This run uses the ASAP7 PDK with modified .lib files. The gates' delay, capacitance and power values were changed, so the results differ from those of the original ASAP7. The other PDK files (.lef, .gds, wire RC) are unchanged.

<file path="src/rtl/arb_pkg.sv">
`default_nettype none
// ============================================================================
// Package     : arb_pkg
// Description : Shared definitions for the fetch/data memory port arbiter.
//               FSM state encoding, grant-select encoding, streak width.
// Revision    : 1.0 - initial release
// ============================================================================
package arb_pkg;

    // Arbiter FSM states
    typedef enum logic [1:0] {
        IDLE   = 2'b00,
        BUSY_I = 2'b01,
        BUSY_D = 2'b10
    } state_t;

    // Grant select: which requester wins the current arbitration
    localparam logic GNT_I = 1'b0;
    localparam logic GNT_D = 1'b1;

    // Width of the consecutive-data-grant streak counter
    localparam int STREAK_W = 4;

endpackage : arb_pkg
`default_nettype wire

</file>
<file path="src/rtl/arb_priority.sv">
`default_nettype none
// ============================================================================
// Module      : arb_priority
// Description : Grant selection between fetch and data requesters. Data wins
//               by default; once STREAK_MAX data grants have been given while
//               a fetch waited, the next contested grant goes to fetch.
// Ports       : clk, reset (async, active-low)
//               i_pend / d_pend : masked pending requests
//               arb_en          : arbitration allowed this cycle (FSM idle)
//               gnt_valid       : a grant is issued this cycle
//               gnt_sel         : GNT_I or GNT_D
// Revision    : 1.0 - initial release
// ============================================================================
module arb_priority
    import arb_pkg::*;
#(
    parameter int STREAK_MAX = 4
) (
    input  logic clk,
    input  logic reset,
    input  logic i_pend,
    input  logic d_pend,
    input  logic arb_en,
    output logic gnt_valid,
    output logic gnt_sel
);

    localparam logic [STREAK_W-1:0] STREAK_LIM = STREAK_W'(STREAK_MAX);

    logic [STREAK_W-1:0] streak;

    always_comb begin
        gnt_valid = arb_en & (i_pend | d_pend);
        gnt_sel   = GNT_D;
        // Fetch wins when it is alone, or when data has used up its streak
        if (i_pend && (!d_pend || (streak == STREAK_LIM))) begin
            gnt_sel = GNT_I;
        end
    end

    always_ff @(posedge clk or negedge reset) begin
        if (!reset) begin
            streak <= '0;
        end else if (gnt_valid) begin
            if (gnt_sel == GNT_I) begin
                streak <= '0;
            end else if (i_pend) begin
                // Data overtook a waiting fetch: count it, saturating
                streak <= (streak >= STREAK_LIM) ? STREAK_LIM : streak + 1'b1;
            end else begin
                streak <= '0;
            end
        end
    end

endmodule : arb_priority
`default_nettype wire

</file>
<file path="src/rtl/mem_port_arbiter.sv">
`default_nettype none
// ============================================================================
// Module      : mem_port_arbiter
// Description : Shares one single-port memory between the fetch stage and
//               the memory stage of a pipelined core. Requesters use a
//               req/valid handshake, the memory a req/ready handshake.
// Ports       : clk, reset (async, active-low)
//               i_req/i_addr -> i_rdata/i_valid        fetch port
//               d_req/d_we/d_addr/d_wdata -> d_rdata/d_valid  data port
//               mem_req/mem_we/mem_addr/mem_wdata, mem_rdata/mem_ready
//               stall_f, stall_m : hazard stalls for the core
//               busy             : a memory transaction is outstanding
// Revision    : 1.0 - initial release
// ============================================================================
module mem_port_arbiter
    import arb_pkg::*;
#(
    parameter int AW         = 32,
    parameter int DW         = 32,
    parameter int STREAK_MAX = 4
) (
    input  logic          clk,
    input  logic          reset,
    input  logic          i_req,
    input  logic [AW-1:0] i_addr,
    output logic [DW-1:0] i_rdata,
    output logic          i_valid,
    input  logic          d_req,
    input  logic          d_we,
    input  logic [AW-1:0] d_addr,
    input  logic [DW-1:0] d_wdata,
    output logic [DW-1:0] d_rdata,
    output logic          d_valid,
    output logic          mem_req,
    output logic          mem_we,
    output logic [AW-1:0] mem_addr,
    output logic [DW-1:0] mem_wdata,
    input  logic [DW-1:0] mem_rdata,
    input  logic          mem_ready,
    output logic          stall_f,
    output logic          stall_m,
    output logic          busy
);

    state_t state;
    state_t state_nx;

    logic i_pend;
    logic d_pend;
    logic arb_en;
    logic gnt_valid;
    logic gnt_sel;

    // A requester whose completion pulse is out this cycle is still holding
    // req; masking it keeps the finished request from being re-granted.
    assign i_pend = i_req & ~i_valid;
    assign d_pend = d_req & ~d_valid;
    assign arb_en = (state == IDLE);

    arb_priority #(
        .STREAK_MAX (STREAK_MAX)
    ) u_arb_priority (
        .clk       (clk),
        .reset     (reset),
        .i_pend    (i_pend),
        .d_pend    (d_pend),
        .arb_en    (arb_en),
        .gnt_valid (gnt_valid),
        .gnt_sel   (gnt_sel)
    );

    // State register
    always_ff @(posedge clk or negedge reset) begin
        if (!reset) begin
            state <= IDLE;
        end else begin
            state <= state_nx;
        end
    end

    // Next-state logic
    always_comb begin
        state_nx = state;
        case (state)
            IDLE: begin
                if (gnt_valid) begin
                    state_nx = (gnt_sel == GNT_D) ? BUSY_D : BUSY_I;
                end
            end
            BUSY_I, BUSY_D: begin
                if (mem_ready) begin
                    state_nx = IDLE;
                end
            end
            default: state_nx = IDLE;
        endcase
    end

    // Memory-side latches and requester response registers
    always_ff @(posedge clk or negedge reset) begin
        if (!reset) begin
            mem_req   <= 1'b0;
            mem_we    <= 1'b0;
            mem_addr  <= '0;
            mem_wdata <= '0;
            i_rdata   <= '0;
            d_rdata   <= '0;
            i_valid   <= 1'b0;
            d_valid   <= 1'b0;
        end else begin
            i_valid <= 1'b0;
            d_valid <= 1'b0;
            if (gnt_valid) begin
                mem_req <= 1'b1;
                if (gnt_sel == GNT_D) begin
                    mem_we    <= d_we;
                    mem_addr  <= d_addr;
                    mem_wdata <= d_wdata;
                end else begin
                    mem_we    <= 1'b0;
                    mem_addr  <= i_addr;
                end
            end else if (mem_ready && (state == BUSY_I)) begin
                mem_req <= 1'b0;
                i_valid <= 1'b1;
                i_rdata <= mem_rdata;
            end else if (mem_ready && (state == BUSY_D)) begin
                mem_req <= 1'b0;
                mem_we  <= 1'b0;
                d_valid <= 1'b1;
                // Stores leave the last load result in place
                if (!mem_we) begin
                    d_rdata <= mem_rdata;
                end
            end
        end
    end

    assign stall_f = i_req & ~i_valid;
    assign stall_m = d_req & ~d_valid;
    assign busy    = (state != IDLE);

endmodule : mem_port_arbiter
`default_nettype wire

</file>
<file path="config.mk">
export PLATFORM = asap7
export DESIGN_NAME = mem_port_arbiter
export DESIGN_NICKNAME = d
export VERILOG_FILES = /design/src/rtl/arb_pkg.sv /design/src/rtl/arb_priority.sv /design/src/rtl/mem_port_arbiter.sv
export SDC_FILE = /design/constraint.sdc
export NUM_CORES = 1
export LEC_CHECK = 0
export ABC_AREA = 1
export BC_NLDM_LIB_FILES = /design/modified/asap7sc7p5t_AO_RVT_FF_nldm_211120.lib /design/modified/asap7sc7p5t_INVBUF_RVT_FF_nldm_220122.lib /design/modified/asap7sc7p5t_OA_RVT_FF_nldm_211120.lib /design/modified/asap7sc7p5t_SIMPLE_RVT_FF_nldm_211120.lib /design/modified/asap7sc7p5t_SEQ_RVT_FF_nldm_220123.lib
export BUFFER_PORTS_ARGS = -buffer_cell BUFx2_ASAP7_75t_R
export CAP_MARGIN = 10
export CORE_ASPECT_RATIO = 0.7
export CORE_MARGIN = 1.5
export CORE_UTILIZATION = 25
export CORNER = BC
export DETAILED_ROUTE_END_ITERATION = 6
export PLACE_DENSITY = 0.45
export SLEW_MARGIN = 20
export SYNTH_ARGS = -nofsm -noshare
export SYNTH_HDL_FRONTEND = slang
export SYNTH_SLANG_ARGS = --single-unit
</file>
<file path="constraint.sdc">
# times in ps, capacitances in fF
create_clock -name clk -period 168 [get_ports clk]
set_input_delay 8.4 -clock clk [delete_from_list [all_inputs] [get_ports clk]]
set_output_delay 8.4 -clock clk [all_outputs]
set_load 5 [all_outputs]
</file>
<file path="asap7_excerpts/config.mk">
# Excerpt of asap7/config.mk
# A value set with ?= is a default, which the design's own settings replace.
export DONT_USE_CELLS          = *x1p*_ASAP7* *xp*_ASAP7*
export DONT_USE_CELLS          += SDF* ICG*
export MIN_ROUTING_LAYER       ?= M2
export MIN_CLK_ROUTING_LAYER   ?= M4
export MAX_ROUTING_LAYER       ?= M7
</file>
<file path="asap7_excerpts/tech.lef">
# Excerpt of asap7/lef/asap7_tech_1x_201209.lef
LAYER M1
  TYPE ROUTING ;
  DIRECTION VERTICAL ;
  PITCH 0.036 ;
  WIDTH 0.018 ;
END M1
LAYER M2
  TYPE ROUTING ;
  DIRECTION HORIZONTAL ;
  WIDTH 0.018 ;
  PITCH 0.045 0.036 ;
END M2
LAYER M3
  TYPE ROUTING ;
  DIRECTION VERTICAL ;
  PITCH 0.036 ;
  WIDTH 0.018 ;
END M3
LAYER M4
  TYPE ROUTING ;
  DIRECTION HORIZONTAL ;
  PITCH 0.048 ;
  WIDTH 0.024 ;
END M4
LAYER M5
  TYPE ROUTING ;
  DIRECTION VERTICAL ;
  PITCH 0.048 ;
  WIDTH 0.024 ;
END M5
LAYER M6
  TYPE ROUTING ;
  DIRECTION HORIZONTAL ;
  PITCH 0.064 ;
  WIDTH 0.032 ;
END M6
LAYER M7
  TYPE ROUTING ;
  DIRECTION VERTICAL ;
  PITCH 0.064 ;
  WIDTH 0.032 ;
  TYPE ROUTING ;
  DIRECTION VERTICAL ;
END M7
# Excerpt of asap7/lef/asap7sc7p5t_28_R_1x_220121a.lef
SITE asap7sc7p5t
  CLASS CORE ;
  SIZE 0.054 BY 0.270 ;
END asap7sc7p5t
</file>
<file path="asap7_excerpts/setRC.tcl">
# Excerpt of asap7/setRC.tcl
# kohm/um and fF/um, for estimates until the routed wires are extracted.
set_layer_rc -layer M2 -resistance 4.62311E-02 -capacitance 1.84542E-01
set_layer_rc -layer M3 -resistance 3.63251E-02 -capacitance 1.53955E-01
set_layer_rc -layer M4 -resistance 2.03083E-02 -capacitance 1.89434E-01
set_layer_rc -layer M5 -resistance 1.93005E-02 -capacitance 1.71593E-01
set_layer_rc -layer M6 -resistance 1.18619E-02 -capacitance 1.76146E-01
set_layer_rc -layer M7 -resistance 1.25311E-02 -capacitance 1.47030E-01
set_wire_rc -signal -resistance 3.23151E-02 -capacitance 1.73323E-01
set_wire_rc -clock -resistance 5.13971E-02 -capacitance 1.44549E-01
</file>
<file path="asap7_excerpts/modified/cells.lib">
/* Modified .lib (not the original ASAP7 values) */
/* An excerpt, not the whole library; the values are the modified ones that the flow read. It holds,
   for a selection of cell families, the type with the most instances after synthesis (run 1). Some
   cells of the worst setup path after synthesis (run 1) are included. Some of that path's arcs have
   their delay table, with only the index points near the path's slews and loads. Of an arc's
   conditions, only those that set its delay on the path are kept. The other tables are samples, cut
   to their first index points. All files have the units and conditions of the first. Everything
   else is left out. */
/* /design/modified/asap7sc7p5t_AO_RVT_FF_nldm_211120.lib (modified) */
library (asap7sc7p5t_AO_RVT_FF_nldm_211120) {
  delay_model : table_lookup;
  capacitive_load_unit (1,ff);
  leakage_power_unit : "1pW";
  time_unit : "1ps";
  voltage_unit : "1V";
  nom_voltage : 0.77;
  lu_table_template (delay_template_7x7_x1) {
    variable_1 : input_net_transition;
    variable_2 : total_output_net_capacitance;
  }
  power_lut_template (power_template_7x7_x1) {
    variable_1 : input_transition_time;
    variable_2 : total_output_net_capacitance;
  }
  cell (AOI21x1_ASAP7_75t_R) {
    area : 0.11664;
    leakage_power () {
      value : 138.155;
    }
    pin (Y) {
      direction : output;
      function : "(!A1 * !B) + (!A2 * !B)";
      max_capacitance : 23.04;
      timing () {
        related_pin : "B";
        timing_sense : negative_unate;
        timing_type : combinational;
        when : "(A1 * !A2)";
        cell_fall (delay_template_7x7_x1) {
          index_1 ("10, 20, 40");
          index_2 ("2.88, 5.76, 11.52");
          values ( \
            "7.66111, 11.339, 18.4721", \
            "9.70293, 13.5475, 20.7069", \
            "12.546, 17.5034, 25.3117" \
          );
        }
      }
      internal_power () {
        related_pin : "B";
        when : "(!A1 * !A2)";
        rise_power (power_template_7x7_x1) {
          index_1 ("5, 10, 20");
          index_2 ("0.36, 0.72, 1.44");
          values ( \
            "0.198128, 0.201045, 0.204077", \
            "0.194794, 0.196412, 0.199267", \
            "0.197383, 0.197962, 0.199001" \
          );
        }
      }
    }
    pin (A1) {
      direction : input;
      capacitance : 1.05382;
      rise_capacitance : 1.03979;
      fall_capacitance : 1.05382;
    }
    pin (A2) {
      direction : input;
      capacitance : 0.926304;
      rise_capacitance : 0.925514;
      fall_capacitance : 0.926304;
    }
    pin (B) {
      direction : input;
      capacitance : 1.05538;
      rise_capacitance : 1.05538;
      fall_capacitance : 1.05326;
    }
  }
}
/* /design/modified/asap7sc7p5t_INVBUF_RVT_FF_nldm_220122.lib (modified) */
library (asap7sc7p5t_INVBUF_RVT_FF_nldm_211120) {
  lu_table_template (delay_template_7x7_x1) {
    variable_1 : input_net_transition;
    variable_2 : total_output_net_capacitance;
  }
  power_lut_template (power_template_7x7_x1) {
    variable_1 : input_transition_time;
    variable_2 : total_output_net_capacitance;
  }
  cell (BUFx2_ASAP7_75t_R) {
    area : 0.0729;
    leakage_power () {
      value : 153.952;
    }
    pin (Y) {
      direction : output;
      function : "A";
      max_capacitance : 92.16;
    }
    pin (A) {
      direction : input;
      capacitance : 0.490486;
      rise_capacitance : 0.490486;
      fall_capacitance : 0.4902;
    }
  }
  cell (BUFx3_ASAP7_75t_R) {
    area : 0.08748;
    pin (Y) {
      direction : output;
      function : "A";
      max_capacitance : 92.16;
      timing () {
        related_pin : "A";
        timing_sense : positive_unate;
        timing_type : combinational;
        cell_rise (delay_template_7x7_x1) {
          index_1 ("5, 10");
          index_2 ("5.76, 11.52");
          values ( \
            "11.4796, 15.2531", \
            "12.5417, 16.3098" \
          );
        }
        cell_fall (delay_template_7x7_x1) {
          index_1 ("10, 20, 40");
          index_2 ("5.76, 11.52");
          values ( \
            "12.8584, 16.2661", \
            "15.0492, 18.466", \
            "18.4803, 21.9643" \
          );
        }
      }
    }
    pin (A) {
      direction : input;
      capacitance : 0.589486;
      rise_capacitance : 0.589361;
      fall_capacitance : 0.589486;
    }
  }
  cell (INVx1_ASAP7_75t_R) {
    area : 0.04374;
    leakage_power () {
      value : 62.6231;
    }
    pin (Y) {
      direction : output;
      function : "!A";
      max_capacitance : 46.08;
      timing () {
        related_pin : "A";
        timing_sense : negative_unate;
        timing_type : combinational;
        cell_rise (delay_template_7x7_x1) {
          index_1 ("5, 10");
          index_2 ("0.72, 1.44, 2.88");
          values ( \
            "6.07471, 8.38454, 12.9075", \
            "7.80342, 10.3514, 14.8541" \
          );
        }
      }
      internal_power () {
        related_pin : "A";
        rise_power (power_template_7x7_x1) {
          index_1 ("5, 10");
          index_2 ("0.72, 1.44");
          values ( \
            "0.162359, 0.167214", \
            "0.156323, 0.159246" \
          );
        }
      }
    }
    pin (A) {
      direction : input;
      capacitance : 0.731576;
      rise_capacitance : 0.731535;
      fall_capacitance : 0.731576;
    }
  }
}
/* /design/modified/asap7sc7p5t_OA_RVT_FF_nldm_211120.lib (modified) */
library (asap7sc7p5t_OA_RVT_FF_nldm_211120) {
  lu_table_template (delay_template_7x7_x1) {
    variable_1 : input_net_transition;
    variable_2 : total_output_net_capacitance;
  }
  cell (OA21x2_ASAP7_75t_R) {
    area : 0.10206;
    leakage_power () {
      value : 222.579;
    }
    pin (Y) {
      direction : output;
      function : "(A1 * B) + (A2 * B)";
      max_capacitance : 92.16;
      timing () {
        related_pin : "A1";
        timing_sense : positive_unate;
        timing_type : combinational;
        cell_rise (delay_template_7x7_x1) {
          index_1 ("5, 10");
          index_2 ("1.44, 2.88");
          values ( \
            "17.8315, 20.7166", \
            "19.4977, 22.3835" \
          );
        }
      }
    }
    pin (A1) {
      direction : input;
      capacitance : 0.556521;
      rise_capacitance : 0.549108;
      fall_capacitance : 0.556521;
    }
    pin (A2) {
      direction : input;
      capacitance : 0.583641;
      rise_capacitance : 0.583641;
      fall_capacitance : 0.583579;
    }
    pin (B) {
      direction : input;
      capacitance : 0.572689;
      rise_capacitance : 0.572689;
      fall_capacitance : 0.566327;
    }
  }
}
/* /design/modified/asap7sc7p5t_SIMPLE_RVT_FF_nldm_211120.lib (modified) */
library (asap7sc7p5t_SIMPLE_RVT_FF_nldm_250407) {
  lu_table_template (delay_template_7x7) {
    variable_1 : input_net_transition;
    variable_2 : total_output_net_capacitance;
  }
  cell (AND2x2_ASAP7_75t_R) {
    area : 0.08748;
    cell_leakage_power : 121.548;
    leakage_power () {
      value : 121.548;
    }
    pin (Y) {
      direction : output;
      function : "(A * B)";
      max_capacitance : 92.16;
      timing () {
        related_pin : "A";
        timing_sense : positive_unate;
        timing_type : combinational;
        cell_rise (delay_template_7x7) {
          index_1 ("5, 10, 20");
          index_2 ("1.44, 2.88");
          values ( \
            "19.3509, 22.6644", \
            "20.6426, 23.9529", \
            "22.9477, 26.2755" \
          );
        }
      }
    }
    pin (A) {
      direction : input;
      capacitance : 0.537251;
      rise_capacitance : 0.537251;
      fall_capacitance : 0.526524;
    }
    pin (B) {
      direction : input;
      capacitance : 0.54816;
      rise_capacitance : 0.547332;
      fall_capacitance : 0.54816;
    }
  }
  cell (NAND2x1_ASAP7_75t_R) {
    area : 0.08748;
    cell_leakage_power : 119.757;
    leakage_power () {
      value : 119.757;
    }
    pin (Y) {
      direction : output;
      function : "(!A) + (!B)";
      max_capacitance : 46.08;
    }
    pin (A) {
      direction : input;
      capacitance : 1.11135;
      rise_capacitance : 1.11135;
      fall_capacitance : 1.07667;
    }
    pin (B) {
      direction : input;
      capacitance : 1.11297;
      rise_capacitance : 1.11131;
      fall_capacitance : 1.11297;
    }
  }
  cell (NAND2x2_ASAP7_75t_R) {
    area : 0.1458;
    pin (Y) {
      direction : output;
      function : "(!A) + (!B)";
      max_capacitance : 92.16;
      timing () {
        related_pin : "B";
        timing_sense : negative_unate;
        timing_type : combinational;
        cell_rise (delay_template_7x7) {
          index_1 ("20, 40, 80");
          index_2 ("2.88, 5.76, 11.52");
          values ( \
            "15.6874, 21.0758, 30.5283", \
            "20.6946, 27.7674, 38.8464", \
            "28.0699, 37.3566, 51.9158" \
          );
        }
      }
    }
    pin (A) {
      direction : input;
      capacitance : 2.16206;
      rise_capacitance : 2.16206;
      fall_capacitance : 2.09728;
    }
    pin (B) {
      direction : input;
      capacitance : 2.28841;
      rise_capacitance : 2.28449;
      fall_capacitance : 2.28841;
    }
  }
  cell (NOR2x1_ASAP7_75t_R) {
    area : 0.08748;
    cell_leakage_power : 54.5888;
    leakage_power () {
      value : 54.5888;
    }
    pin (Y) {
      direction : output;
      function : "(!A * !B)";
      max_capacitance : 46.08;
      timing () {
        related_pin : "A";
        timing_sense : negative_unate;
        timing_type : combinational;
        cell_rise (delay_template_7x7) {
          index_1 ("5, 10, 20");
          index_2 ("0.72, 1.44, 2.88");
          values ( \
            "8.9924, 11.496, 16.3928", \
            "10.6076, 13.1912, 18.1125", \
            "12.6886, 15.7689, 21.2372" \
          );
        }
      }
    }
    pin (A) {
      direction : input;
      capacitance : 1.11123;
      rise_capacitance : 1.07381;
      fall_capacitance : 1.11123;
    }
    pin (B) {
      direction : input;
      capacitance : 1.12627;
      rise_capacitance : 1.12627;
      fall_capacitance : 1.12427;
    }
  }
  cell (OR4x1_ASAP7_75t_R) {
    area : 0.10206;
    cell_leakage_power : 103.801;
    leakage_power () {
      value : 103.801;
    }
    pin (Y) {
      direction : output;
      function : "(A) + (B) + (C) + (D)";
      max_capacitance : 46.08;
      timing () {
        related_pin : "A";
        timing_sense : positive_unate;
        timing_type : combinational;
        cell_rise (delay_template_7x7) {
          index_1 ("5, 10");
          index_2 ("0.72, 1.44, 2.88");
          values ( \
            "10.7739, 12.9985, 17.1704", \
            "12.3133, 14.5406, 18.7247" \
          );
        }
      }
    }
    pin (A) {
      direction : input;
      capacitance : 0.610945;
      rise_capacitance : 0.610945;
      fall_capacitance : 0.609503;
    }
    pin (B) {
      direction : input;
      capacitance : 0.57069;
      rise_capacitance : 0.559994;
      fall_capacitance : 0.57069;
    }
    pin (C) {
      direction : input;
      capacitance : 0.569471;
      rise_capacitance : 0.557689;
      fall_capacitance : 0.569471;
    }
    pin (D) {
      direction : input;
      capacitance : 0.586312;
      rise_capacitance : 0.573503;
      fall_capacitance : 0.586312;
    }
  }
  cell (TIEHIx1_ASAP7_75t_R) {
    area : 0.04374;
    cell_leakage_power : 1.4097;
    leakage_power () {
      value : 1.4097;
    }
    pin (H) {
      direction : output;
      function : "1";
    }
  }
}
/* /design/modified/asap7sc7p5t_SEQ_RVT_FF_nldm_220123.lib (modified) */
library (asap7sc7p5t_SEQ_RVT_FF_nldm_220123) {
  lu_table_template (delay_template_7x7) {
    variable_1 : input_net_transition;
    variable_2 : total_output_net_capacitance;
  }
  power_lut_template (passive_power_template_7x1) {
    variable_1 : input_transition_time;
  }
  cell (DFFASRHQNx1_ASAP7_75t_R) {
    area : 0.37908;
    leakage_power () {
      value : 396.596;
    }
    pin (QN) {
      direction : output;
      function : "IQN";
      max_capacitance : 46.08;
      timing () {
        related_pin : "CLK";
        timing_sense : non_unate;
        timing_type : rising_edge;
        cell_fall (delay_template_7x7) {
          index_1 ("5, 10, 20");
          index_2 ("2.88, 5.76");
          values ( \
            "43.0161, 51.8787", \
            "44.4309, 53.2909", \
            "47.0112, 55.8716" \
          );
        }
      }
    }
    pin (CLK) {
      direction : input;
      capacitance : 0.608814;
      rise_capacitance : 0.608814;
      fall_capacitance : 0.608579;
      internal_power () {
        when : "(!D * !RESETN * !SETN * !QN)";
        rise_power (passive_power_template_7x1) {
          index_1 ("5, 10, 20");
          values ( \
            "0.35457, 0.34944, 0.34447" \
          );
        }
      }
    }
    pin (D) {
      direction : input;
      capacitance : 0.754349;
      rise_capacitance : 0.754349;
      fall_capacitance : 0.750818;
    }
    pin (RESETN) {
      direction : input;
      capacitance : 0.97152;
      rise_capacitance : 0.97152;
      fall_capacitance : 0.968367;
    }
    pin (SETN) {
      direction : input;
      capacitance : 1.409;
      rise_capacitance : 1.40615;
      fall_capacitance : 1.409;
    }
    ff (IQN,IQNN) {
      clear : "!SETN";
      clocked_on : "CLK";
      next_state : "!D";
      preset : "!RESETN";
    }
  }
}
</file>
(results with the modified .lib)
# Use of the excerpt's cells after synthesis (run 1)
[synth_cell_usage] lib_cell="INVx1" n=237 area_um2=10.366
[synth_cell_usage] lib_cell="DFFASRHQNx1" n=137 area_um2=51.934
[synth_cell_usage] lib_cell="NOR2x1" n=100 area_um2=8.748
[synth_cell_usage] lib_cell="AOI21x1" n=99 area_um2=11.547
[synth_cell_usage] lib_cell="OA21x2" n=33 area_um2=3.368
[synth_cell_usage] lib_cell="BUFx2" n=28 area_um2=2.041
[synth_cell_usage] lib_cell="BUFx3" n=14 area_um2=1.225
[synth_cell_usage] lib_cell="NAND2x1" n=5 area_um2=0.437
[synth_cell_usage] lib_cell="NAND2x2" n=3 area_um2=0.437
[synth_cell_usage] lib_cell="OR4x1" n=1 area_um2=0.102
[synth_cell_usage] lib_cell="AND2x2" n=1 area_um2=0.087
[synth_cell_usage] lib_cell="TIEHIx1" n=1 area_um2=0.044
[synth_cell_usage] lib_cell="other types (12)" n=116 area_um2=15.309
[synth_cell_usage] lib_cell="all cells" n=775 area_um2=105.647

# Cell delays on the worst setup path before layout (run 1)
# OpenSTA, ideal clock, no wires.
[synth_path_start] kind="register -> register" launch_clock_arrival_ps=0.0
[synth_arcs] lib_cell="DFFASRHQNx1" pins="CLK -> QN" edge_in_out="rise -> fall" input_slew_ps=0.0 fanout=3 load_cap_fF=5.17 cell_delay_ps=48.7
[synth_arcs] lib_cell="NAND2x2" pins="B -> Y" edge_in_out="fall -> rise" input_slew_ps=34.7 fanout=5 load_cap_fF=7.48 cell_delay_ps=29.2
[synth_arcs] lib_cell="AO21x1" pins="B -> Y" edge_in_out="rise -> rise" input_slew_ps=38.6 fanout=1 load_cap_fF=0.59 cell_delay_ps=11.5
[synth_arcs] lib_cell="BUFx3" pins="A -> Y" edge_in_out="rise -> rise" input_slew_ps=5.5 fanout=10 load_cap_fF=10.13 cell_delay_ps=14.4
[synth_arcs] lib_cell="AOI21x1" pins="B -> Y" edge_in_out="rise -> fall" input_slew_ps=16.5 fanout=4 load_cap_fF=3.37 cell_delay_ps=9.6
[synth_arcs] lib_cell="BUFx3" pins="A -> Y" edge_in_out="fall -> fall" input_slew_ps=17.5 fanout=10 load_cap_fF=7.87 cell_delay_ps=15.7
[synth_arcs] lib_cell="BUFx3" pins="A -> Y" edge_in_out="fall -> fall" input_slew_ps=11.6 fanout=10 load_cap_fF=9.26 cell_delay_ps=15.3
[synth_arcs] lib_cell="AOI21x1" pins="A2 -> Y" edge_in_out="fall -> rise" input_slew_ps=13.1 fanout=1 load_cap_fF=0.75 cell_delay_ps=6.7
[synth_capture] t_arrival_ps=151.1 t_required_ps=154.2 slack_ps=3.1

(results with the modified .lib)
==> results.sh, run 1 <==
export IMPL_status="completed"
export IMPL_critPathBufInv=4
export IMPL_synthArstFlopShare_pct=100
export IMPL_antenna_left=0
export IMPL_ys_seq_area_share_pct=49.2
export IMPL_cp_top_family="flip-flops"
export IMPL_grt_first_pass_wirelength_mm=4.81
export IMPL_synth_flop_cell="DFFASRHQNx1"
export IMPL_die_h_um=20.2
export IMPL_place_hpwl_mm=2.29
export IMPL_fin_crit_sh_pct=97.1
export IMPL_h_tree_depth=4
export IMPL_final_common_cell="BUFx2"
export IMPL_critical_path_cell_chain="INVx2 -> NOR2x2 -> NAND2x2 -> BUFx3 -> BUFx6f -> OA21x2 -> AOI21x1 -> BUFx2"
export IMPL_grt_max_degree=34
export IMPL_reg2reg_to="d_rdata[21]"
export IMPL_start_kind="register"
export IMPL_synth_warnings=1
export IMPL_portBuffers=268
export IMPL_fillCellCount=2227
export IMPL_p_leak_nw=157
export IMPL_slew_headroom_pct=73.1
export IMPL_reg2reg_depth=8
export IMPL_num_rows=63
export IMPL_path_class="register to register"
export IMPL_cts_tree="done"
export IMPL_worstPathRequired_ps=195
export IMPL_pwr_share_clk_pct=18.5
export IMPL_slowest_delay_ps=43
export IMPL_clkLatencyLatePin_ps=39
export IMPL_clock_sinks=137
export IMPL_total_power_mw=8.17
export IMPL_hold_violations=0
export IMPL_grt_pass1_vias=9041
export IMPL_path_max_fanout=33
export IMPL_drv_slew=0
export IMPL_arrival_ps=190
export IMPL_internal_power_mw=4.46
export IMPL_layout_min_cycle_time_ps=163
export IMPL_max_vdd_ir_drop_mv=11.0
export IMPL_cts_root_buf="BUFx8"
export IMPL_drv_cap=0
export IMPL_finalClockSkew_ps=3.33
export IMPL_avgRoutedWirePerCell_um=1.87
export IMPL_first_pass_iters=4
export IMPL_ys_ff_latch=137
export IMPL_dieArea_um2=557
export IMPL_io_pins=269
export IMPL_switching_power_mw=3.71
export IMPL_setup_violations=0
export IMPL_regArea_um2=51.9
export IMPL_syn2layout_area_growth_pct=67.2
export IMPL_comb_power_share_pct=50.3
export IMPL_first_iter_violations=123
export IMPL_fmax_ghz=6.13
export IMPL_core_area_um2=417
export IMPL_vias=9806
export IMPL_r2r_start="state[0]"
export IMPL_power_density_mw_per_mm2=46200
export IMPL_clk_path_buf_depth=2
export IMPL_start_util_pct=25.3
export IMPL_min_path_type="input port to async pin"
export IMPL_vias_per_cell=5.58
export IMPL_gp_congestion=0.545
export IMPL_path_clk_slew_ps=9
export IMPL_multi_input_area_um2=39.6
export IMPL_yosysUniqueCellTypes=24
export IMPL_cp_end_kind="register"
export IMPL_route_detailed_drc=0
export IMPL_reg2reg_slack_ps=5
export IMPL_seq_power_share_pct=31.2
export IMPL_switching_share_pct=45.4
export IMPL_antenna_cells=0
export IMPL_grt_usage_pct=6.85
export IMPL_slowest_stage="DFFASRHQNx1"
export IMPL_syn_cell_area_um2=106
export IMPL_finalNetCount=1753
export IMPL_rsz0062_at_grt="true"
export IMPL_avgSynthCellArea_um2=0.136
export IMPL_wl_mm=3.29
export IMPL_worstMarginPinSlew_ps=86.2
export IMPL_layout_drive_gt1_share_pct=51.7
export IMPL_layout_common_cells="666 x BUFx2, 236 x INVx1, 137 x DFFASRHQNx1, 137 x TIEHIx1, 100 x NOR2x1"
export IMPL_fin_setup_tns_ps=0
export IMPL_grt_ovfl_total=0
export IMPL_die_w_um=27.6
export IMPL_numCtsBuffers=17
export IMPL_syn_inst=775
power by group through the flow:
| stage | combinational [mW] | clock, mW | sequential [mW] |
|---|---|---|---|
| 3_3_place_gp | 3.77 | 0 | 2.58 |
| 3_5_place_dp | 3.79 | 0 | 2.57 |
| 5_1_grt | 4.34 | 1.58 | 2.58 |
| 6_report | 4.11 | 1.51 | 2.55 |
| 4_1_cts | 4.05 | 1.54 | 2.56 |
| 2_1_floorplan | 2.85 | 0 | 2.55 |
worst max path at each step:
stage / cells after the start / from / end / slack (ps)
after floorplan: 7 / state[1] / mem_wdata[10] / 3
after global placement: 7 / d_valid / mem_wdata[8] / 10
after detailed placement: 7 / d_valid / mem_wdata[7] / 10
after CTS: 4 / d_valid / stall_m / 0.2
after global routing: 7 / state[0] / d_rdata[21] / -0.6
final: 8 / state[0] / d_rdata[21] / 5
what timing repair did:
item,CTS,global route
gates cloned,0,3
pin swaps,1,4
setup buffers,2,10
hold buffers,271,129
resized for setup,0,14
endpoints found under the setup margin,1,34
endpoints found under the hold margin,166,48
area by class of cell:
| class | instances | share of cell area [%] |
|---|---|---|
| timing repair buffer | 734 | 31.8 |
| tie | 137 | 3.39 |
| clock buffer | 22 | 3.88 |
| sequential | 137 | 29.4 |
| inverter | 240 | 5.99 |
| tap | 126 | 2.08 |
| clock inverter | 10 | 1.03 |
| multi-input combinational | 352 | 22.4 |
registers in the layout (all words and copies together) (netlist names):
name and flops:
d_rdata 32, mem_addr 32, mem_we 1, u_arb_priority.streak 3, mem_wdata 32, state 2, i_valid 1, d_valid 1
mem_req 1, i_rdata 32
Yosys cell counts (2+ instances only):
| master | count | area (um^2) |
|---|---|---|
| INVx1 | 237 | 10.4 |
| DFFASRHQNx1 | 137 | 51.9 |
| NOR2x1 | 100 | 8.75 |
| AOI21x1 | 99 | 11.5 |
| AO21x1 | 70 | 6.12 |
| OA21x2 | 33 | 3.37 |
| AO211x2 | 32 | 7.46 |
| BUFx2 | 28 | 2.04 |
| BUFx3 | 14 | 1.22 |
| NAND2x1 | 5 | 0.437 |
| BUFx4f | 3 | 0.350 |
| NAND2x2 | 3 | 0.437 |
| AOI211x1 | 2 | 0.350 |
| INVx2 | 2 | 0.117 |
metal layers:
metal	global-route usage, %	routed length (um)	vias up	part of all wire [%]
M5	2.62	208	0	6.3
M7	0	0	-	0
M1	-	-	3882	-
M2	15.0	1270	5235	39
M6	0	0	0	0
M4	2.84	262	198	8.0
M3	13.2	1540	491	47
worst register-to-register path: stages, from the launching register on:
cell and delay [ps]:
DFFASRHQNx1 43, INVx2 11, NOR2x2 15, NAND2x2 11, BUFx3 10, BUFx6f 12, OA21x2 34, AOI21x1 6
BUFx2 9
cells by family after synthesis:
| logic type | synth area share [%] |
|---|---|
| buffers and inverters | 13.4 |
| AOI/OAI and AO/OA | 27.8 |
| DFF | 49.2 |
| and+or+nand+nor | 9.58 |
| other | 0.0414 |
stage by stage:
| stage | utilization [%] | setup WS, ps | area [um^2] | std cells | hold WS [ps] |
|---|---|---|---|---|---|
| floorplan | - | 3.15 | 112 | 911 | -7.15 |
| global placement | 32.9 | 10.4 | 137 | 1311 | 15.2 |
| detailed placement | 32.9 | 10.5 | 137 | 1311 | 15.6 |
| CTS | 39.7 | 0.197 | 166 | 1616 | -22.0 |
| global route | 42.4 | -0.609 | 177 | 1758 | -0.531 |
| finish | 42.4 | 4.80 | 177 | 1758 | 0.187 |
No activity file was read; power rests on OpenSTA's default activity.
==> run 2: changes to the inputs <==
--- a/config.mk
+++ b/config.mk
@@ -10,10 +10,10 @@
 export BUFFER_PORTS_ARGS = -buffer_cell BUFx2_ASAP7_75t_R
 export CAP_MARGIN = 10
 export CORE_ASPECT_RATIO = 0.7
-export CORE_MARGIN = 1.5
 export CORE_UTILIZATION = 25
 export CORNER = BC
 export DETAILED_ROUTE_END_ITERATION = 6
+export GPL_ROUTABILITY_DRIVEN = 0
 export PLACE_DENSITY = 0.45
 export SLEW_MARGIN = 20
 export SYNTH_ARGS = -nofsm -noshare
(results with the modified .lib)
==> results.sh, run 2 (synthesis results as in run 1) <==
export IMPL_cts_tree="done"
export IMPL_grt_usage_pct=7.25
export IMPL_hp_start="d_addr[0]"
export IMPL_hold_ws_ps=0.234
export IMPL_cts_root_buf="BUFx8"
export IMPL_fillCellCount=2207
export IMPL_wl_m4_um=259
export IMPL_wl_mm=3.13
export IMPL_first_pass_iters=4
export IMPL_clock_sinks=137
export IMPL_route_detailed_drc=0
export IMPL_route_m3_wl_mm=1.43
export IMPL_fmax_ghz=6.14
export IMPL_antenna_left=0
export IMPL_worstMarginPinSlew_ps=112
export IMPL_first_iter_violations=188
export IMPL_grt_max_degree=35
export IMPL_rsz0062_at_grt="false"
export IMPL_start_util_pct=25.3
export IMPL_arrival_ps=188
export IMPL_finalClockSkew_ps=4.48
export IMPL_clk_path_buf_depth=2
export IMPL_drv_slew=0
export IMPL_setup_violations=0
export IMPL_fin_crit_sh_pct=97.0
export IMPL_vias_per_cell=5.59
export IMPL_path_clk_slew_ps=9
export IMPL_r2r_start="i_valid"
export IMPL_slew_headroom_pct=65.1
export IMPL_switching_power_mw=3.75
export IMPL_hold_violations=0
export IMPL_core_area_um2=417
export IMPL_switching_share_pct=45.8
export IMPL_internal_power_mw=4.44
export IMPL_place_hpwl_mm=2.16
export IMPL_antenna_cells=0
export IMPL_worstPathRequired_ps=193
export IMPL_status="completed"
export IMPL_io_pins=269
export IMPL_die_h_um=19.2
export IMPL_path_class="register to register"
export IMPL_clkLatencyLatePin_ps=41
export IMPL_num_rows=63
export IMPL_die_w_um=26.6
export IMPL_finalNetCount=1769
export IMPL_avgRoutedWirePerCell_um=1.76
export IMPL_min_path_type="input port to register"
export IMPL_start_kind="register"
export IMPL_holdPathEnd="mem_addr[0]"
export IMPL_p_leak_nw=156
export IMPL_dieArea_um2=510
export IMPL_final_common_cell="BUFx2"
export IMPL_cp_end_kind="register"
export IMPL_layout_min_cycle_time_ps=163
export IMPL_power_density_mw_per_mm2=46100
export IMPL_layout_drive_gt1_share_pct=52.3
export IMPL_reg2reg_slack_ps=5
export IMPL_drv_cap=0
export IMPL_comb_power_share_pct=50.8
export IMPL_m2_length_mm=1.28
export IMPL_max_vdd_ir_drop_mv=11.8
export IMPL_vias=9915
export IMPL_portBuffers=268
export IMPL_reg2reg_depth=7
export IMPL_fin_setup_tns_ps=0
export IMPL_layout_common_cells="686 x BUFx2, 237 x INVx1, 137 x DFFASRHQNx1, 137 x TIEHIx1, 99 x AOI21x1"
export IMPL_hold_path_cell_count=6
export IMPL_reg2reg_to="mem_addr[8]"
export IMPL_grt_ovfl_total=0
export IMPL_syn2layout_area_growth_pct=68.4
export IMPL_grt_pass1_vias=8994
export IMPL_grt_first_pass_wirelength_mm=4.60
export IMPL_pwr_share_clk_pct=18.1
export IMPL_path_max_fanout=19
export IMPL_seq_power_share_pct=31.1
export IMPL_numCtsBuffers=17
export IMPL_h_tree_depth=4
==> run 2: timing repair <==
action | in CTS | in global routing
hold endpoints to repair | 174 | 47
setup endpoints to repair | 1 | 38
gates cloned | 0 | 1
gates resized for setup | 1 | 12
setup buffers | 2 | 15
hold buffers | 269 | 151
pin swaps | 1 | 5
==> run 2: worst max-delay path: stages (launching register included) <==
cell and delay (ps):
DFFASRHQNx1 46, NAND2x2 18, BUFx3 13, BUFx6f 11, BUFx3 20, AO211x2 16, BUFx2 8, AO21x1 9
==> run 2: power groups by stage <==
stage	combinational [mW]	sequential, mW	clock (mW)
after global routing	4.38	2.58	1.56
after floorplan	2.85	2.55	0
after detailed placement	3.75	2.57	0
final	4.16	2.55	1.48
after CTS	4.02	2.56	1.52
after global placement	3.75	2.57	0
==> run 2: layout make-up <==
type / instances / area [um^2] / share of cell area, %
repair buffers: 750 / 56.9 / 32.0
flip-flops and latches: 137 / 51.9 / 29.2
multi-input cells: 352 / 39.8 / 22.4
inverters: 240 / 10.6 / 5.94
clock buffers: 19 / 6.18 / 3.48
tie cells: 137 / 5.99 / 3.37
well taps: 126 / 3.67 / 2.07
clock inverters: 13 / 2.80 / 1.57
==> run 2: worst max-delay path by stage <==
stage                              from            end  cells past startpoint
2_1_floorplan                  state[1]  mem_wdata[10]                      7
3_3_place_gp                   state[1]        mem_req                      6
3_5_place_dp                   state[1]        mem_req                      6
4_1_cts                         i_valid  mem_wdata[13]                      7
5_1_grt        u_arb_priority.streak[1]  mem_wdata[10]                      9
6_report                        i_valid    mem_addr[8]                      7
==> run 2: per-stage QoR <==
stage                     power (mW)  cell area [um^2]  util (%)  std cells  setup slack, ps
final                           8.20               178      42.7       1774             5.05
after global routing            8.52               178      42.7       1774            0.385
after CTS                       8.10               165      39.6       1607             1.44
after detailed placement        6.33               136      32.7       1304             8.27
after global placement          6.32               136      32.7       1304             9.07
after floorplan                 5.39               112         -        911             3.15
==> run 2: metal layers <==
| layer | vias up | share of wire, % | track usage [%] |
|---|---|---|---|
| M1 | 3914 | - | - |
| M2 | 5307 | 41 | 16.8 |
| M3 | 504 | 46 | 13.2 |
| M4 | 186 | 8.3 | 3.31 |
| M5 | 2 | 5.0 | 2.49 |
| M6 | 2 | 0 | 0 |
| M7 | - | 0.096 | 0 |
==> run 3: changes to the inputs <==
--- a/config.mk
+++ b/config.mk
@@ -9,7 +9,6 @@
 export BC_NLDM_LIB_FILES = /design/modified/asap7sc7p5t_AO_RVT_FF_nldm_211120.lib /design/modified/asap7sc7p5t_INVBUF_RVT_FF_nldm_220122.lib /design/modified/asap7sc7p5t_OA_RVT_FF_nldm_211120.lib /design/modified/asap7sc7p5t_SIMPLE_RVT_FF_nldm_211120.lib /design/modified/asap7sc7p5t_SEQ_RVT_FF_nldm_220123.lib
 export BUFFER_PORTS_ARGS = -buffer_cell BUFx2_ASAP7_75t_R
 export CAP_MARGIN = 10
-export CORE_ASPECT_RATIO = 0.7
 export CORE_UTILIZATION = 25
 export CORNER = BC
 export DETAILED_ROUTE_END_ITERATION = 6
==> constraint.sdc (replaced) <==
# times in ps, capacitances in fF
create_clock -name clk -period 140 [get_ports clk]
set_input_delay 7 -clock clk [delete_from_list [all_inputs] [get_ports clk]]
set_output_delay 7 -clock clk [all_outputs]
set_load 5 [all_outputs]
(results with the modified .lib)
==> results.sh, run 3 (synthesis results as in run 1) <==
export IMPL_grt_ovfl_total=0
export IMPL_min_path_type="input port to register"
export IMPL_hold_ws_ps=2.74
export IMPL_reg2reg_depth=8
export IMPL_hold_path_cell_count=6
export IMPL_path_clk_slew_ps=11
export IMPL_p_leak_nw=186
export IMPL_worstMarginPinSlew_ps=73.5
export IMPL_route_detailed_drc=0
export IMPL_dpl_cell_area_um2=140
export IMPL_layout_min_cycle_time_ps=151
export IMPL_path_max_fanout=10
export IMPL_first_pass_iters=4
export IMPL_m2_length_mm=1.26
export IMPL_place_hpwl_mm=2.13
export IMPL_worstPathRequired_ps=168
export IMPL_pwr_share_clk_pct=15.1
export IMPL_cts_tree="done"
export IMPL_critical_path_cell_chain="NAND2x2 -> BUFx3 -> AO21x2 -> BUFx6f -> INVx6 -> BUFx6f -> NOR2x1 -> AO21x1"
export IMPL_clkLatencyLatePin_ps=43
export IMPL_route_m3_wl_mm=1.70
export IMPL_die_h_um=22.6
export IMPL_cp_end_kind="register"
export IMPL_cts_root_buf="BUFx4"
export IMPL_r2r_start="i_valid"
export IMPL_dieArea_um2=509
export IMPL_slowest_delay_ps=45
export IMPL_hp_start="mem_rdata[0]"
export IMPL_antenna_cells=0
export IMPL_pre_cts_slack_ps=-5.42
export IMPL_cp_top_family="flip-flops"
export IMPL_numCtsBuffers=17
export IMPL_rsz0062_at_grt="true"
export IMPL_finalNetCount=1876
export IMPL_arrival_ps=179
export IMPL_final_area_um2=196
export IMPL_reg2reg_to="mem_addr[23]"
export IMPL_status="finished with violations"
export IMPL_switching_power_mw=4.71
export IMPL_first_iter_violations=83
export IMPL_wl_mm=3.38
export IMPL_clk_path_buf_depth=2
export IMPL_vias_per_cell=5.42
export IMPL_grt_max_degree=26
export IMPL_dp_cells=1350
export IMPL_vias=10300
export IMPL_grt_first_pass_wirelength_mm=4.87
export IMPL_setup_violations=117
export IMPL_fillCellCount=2107
export IMPL_slowest_stage="DFFASRHQNx1"
export IMPL_drv_slew=0
export IMPL_fmax_ghz=6.63
export IMPL_drv_cap=0
export IMPL_fin_ws_ps=-10.9
export IMPL_holdPathEnd="d_rdata[0]"
export IMPL_antenna_left=0
export IMPL_final_common_cell="BUFx2"
export IMPL_num_rows=75
export IMPL_slew_headroom_pct=77.0
export IMPL_path_common_cell="BUFx6f"
export IMPL_grt_pass1_vias=9583
export IMPL_die_w_um=22.6
export IMPL_fin_crit_sh_pct=108
export IMPL_finalClockSkew_ps=3.17
export IMPL_reg2reg_slack_ps=-11
export IMPL_max_vdd_ir_drop_mv=11.8
export IMPL_layout_drive_gt1_share_pct=59.8
export IMPL_fin_cells=1905
export IMPL_power_density_mw_per_mm2=52300
export IMPL_start_util_pct=25.4
export IMPL_grt_usage_pct=7.64
export IMPL_layout_common_cells="734 x BUFx2, 233 x INVx1, 137 x DFFASRHQNx1, 137 x TIEHIx1, 99 x AOI21x1"
export IMPL_h_tree_depth=4
export IMPL_avgRoutedWirePerCell_um=1.77
export IMPL_clock_sinks=137
export IMPL_seq_power_share_pct=30.2
export IMPL_switching_share_pct=46.0
export IMPL_syn2layout_area_growth_pct=85.7
export IMPL_comb_power_share_pct=54.8
export IMPL_violations="setup timing"
export IMPL_hold_violations=0
export IMPL_start_kind="register"
export IMPL_critPathBufInv=4
export IMPL_portBuffers=268
export IMPL_wl_m4_um=236
export IMPL_io_pins=269
export IMPL_path_class="register to register"
export IMPL_core_area_um2=416
export IMPL_internal_power_mw=5.54
==> run 3: worst max-delay path by stage <==
stage                             startpoint       endpoint  slack, ps  cells after the start
floorplan                           state[0]    d_rdata[10]        -18                      6
global placement    u_arb_priority.streak[0]  mem_wdata[13]         -5                      8
detailed placement  u_arb_priority.streak[0]  mem_wdata[13]         -5                      8
CTS                                  i_valid        stall_f        -10                      5
global route                         i_valid   mem_addr[23]        -17                      8
finish                               i_valid   mem_addr[23]        -11                      8
==> run 3: power groups by stage <==
stage / combinational [mW] / clock, mW / sequential, mW
after CTS: 5.25 / 1.58 / 3.08
after global routing: 5.89 / 1.62 / 3.14
after global placement: 4.62 / 0 / 3.09
after detailed placement: 4.63 / 0 / 3.08
final: 5.62 / 1.54 / 3.10
after floorplan: 3.52 / 0 / 3.06
==> run 3: layer usage <==
layer  track usage [%]  vias to the layer above  part of all wire [%]
M3                15.4                      457                    50
M4                2.67                      197                   7.0
M2                16.4                     5535                    37
M1                   -                     4128                     -
M5                2.98                        2                   5.3
M6                   0                        0                     0
M7                   0                        -                     0
==> run 3: area by class of cell <==
class                      count  area [um^2]  area share, %
tie                          137         5.99           3.05
timing repair buffer         857         71.6           36.5
multi-input combinational    352         44.3           22.6
sequential                   137         51.9           26.5
tap                          150         4.37           2.23
inverter                     240         10.7           5.47
clock inverter                 9         1.76          0.899
clock buffer                  23         5.47           2.79
==> run 3: metrics by stage <==
stage | setup TNS [ps] | utilization (%) | power, mW
after CTS | -765 | 42.7 | 9.91
after detailed placement | -210 | 33.6 | 7.71
after global routing | -1529 | 47.2 | 10.7
final | -674 | 47.2 | 10.3
after global placement | -114 | 33.6 | 7.71
after floorplan | -2021 | - | 6.57
==> run 3: timing repair <==
item,CTS,global route
setup buffers,20,17
cloned,16,6
endpoints found under the setup margin,127,136
pin swaps,9,32
hold buffers,284,187
resized for setup,131,71
endpoints found under the hold margin,272,73
==> run 3: worst min-delay path, stage by stage <==
cell and delay, ps:
BUFx2 7, BUFx2 8, BUFx2 9, INVx1 10, BUFx2 11, AOI21x1 4
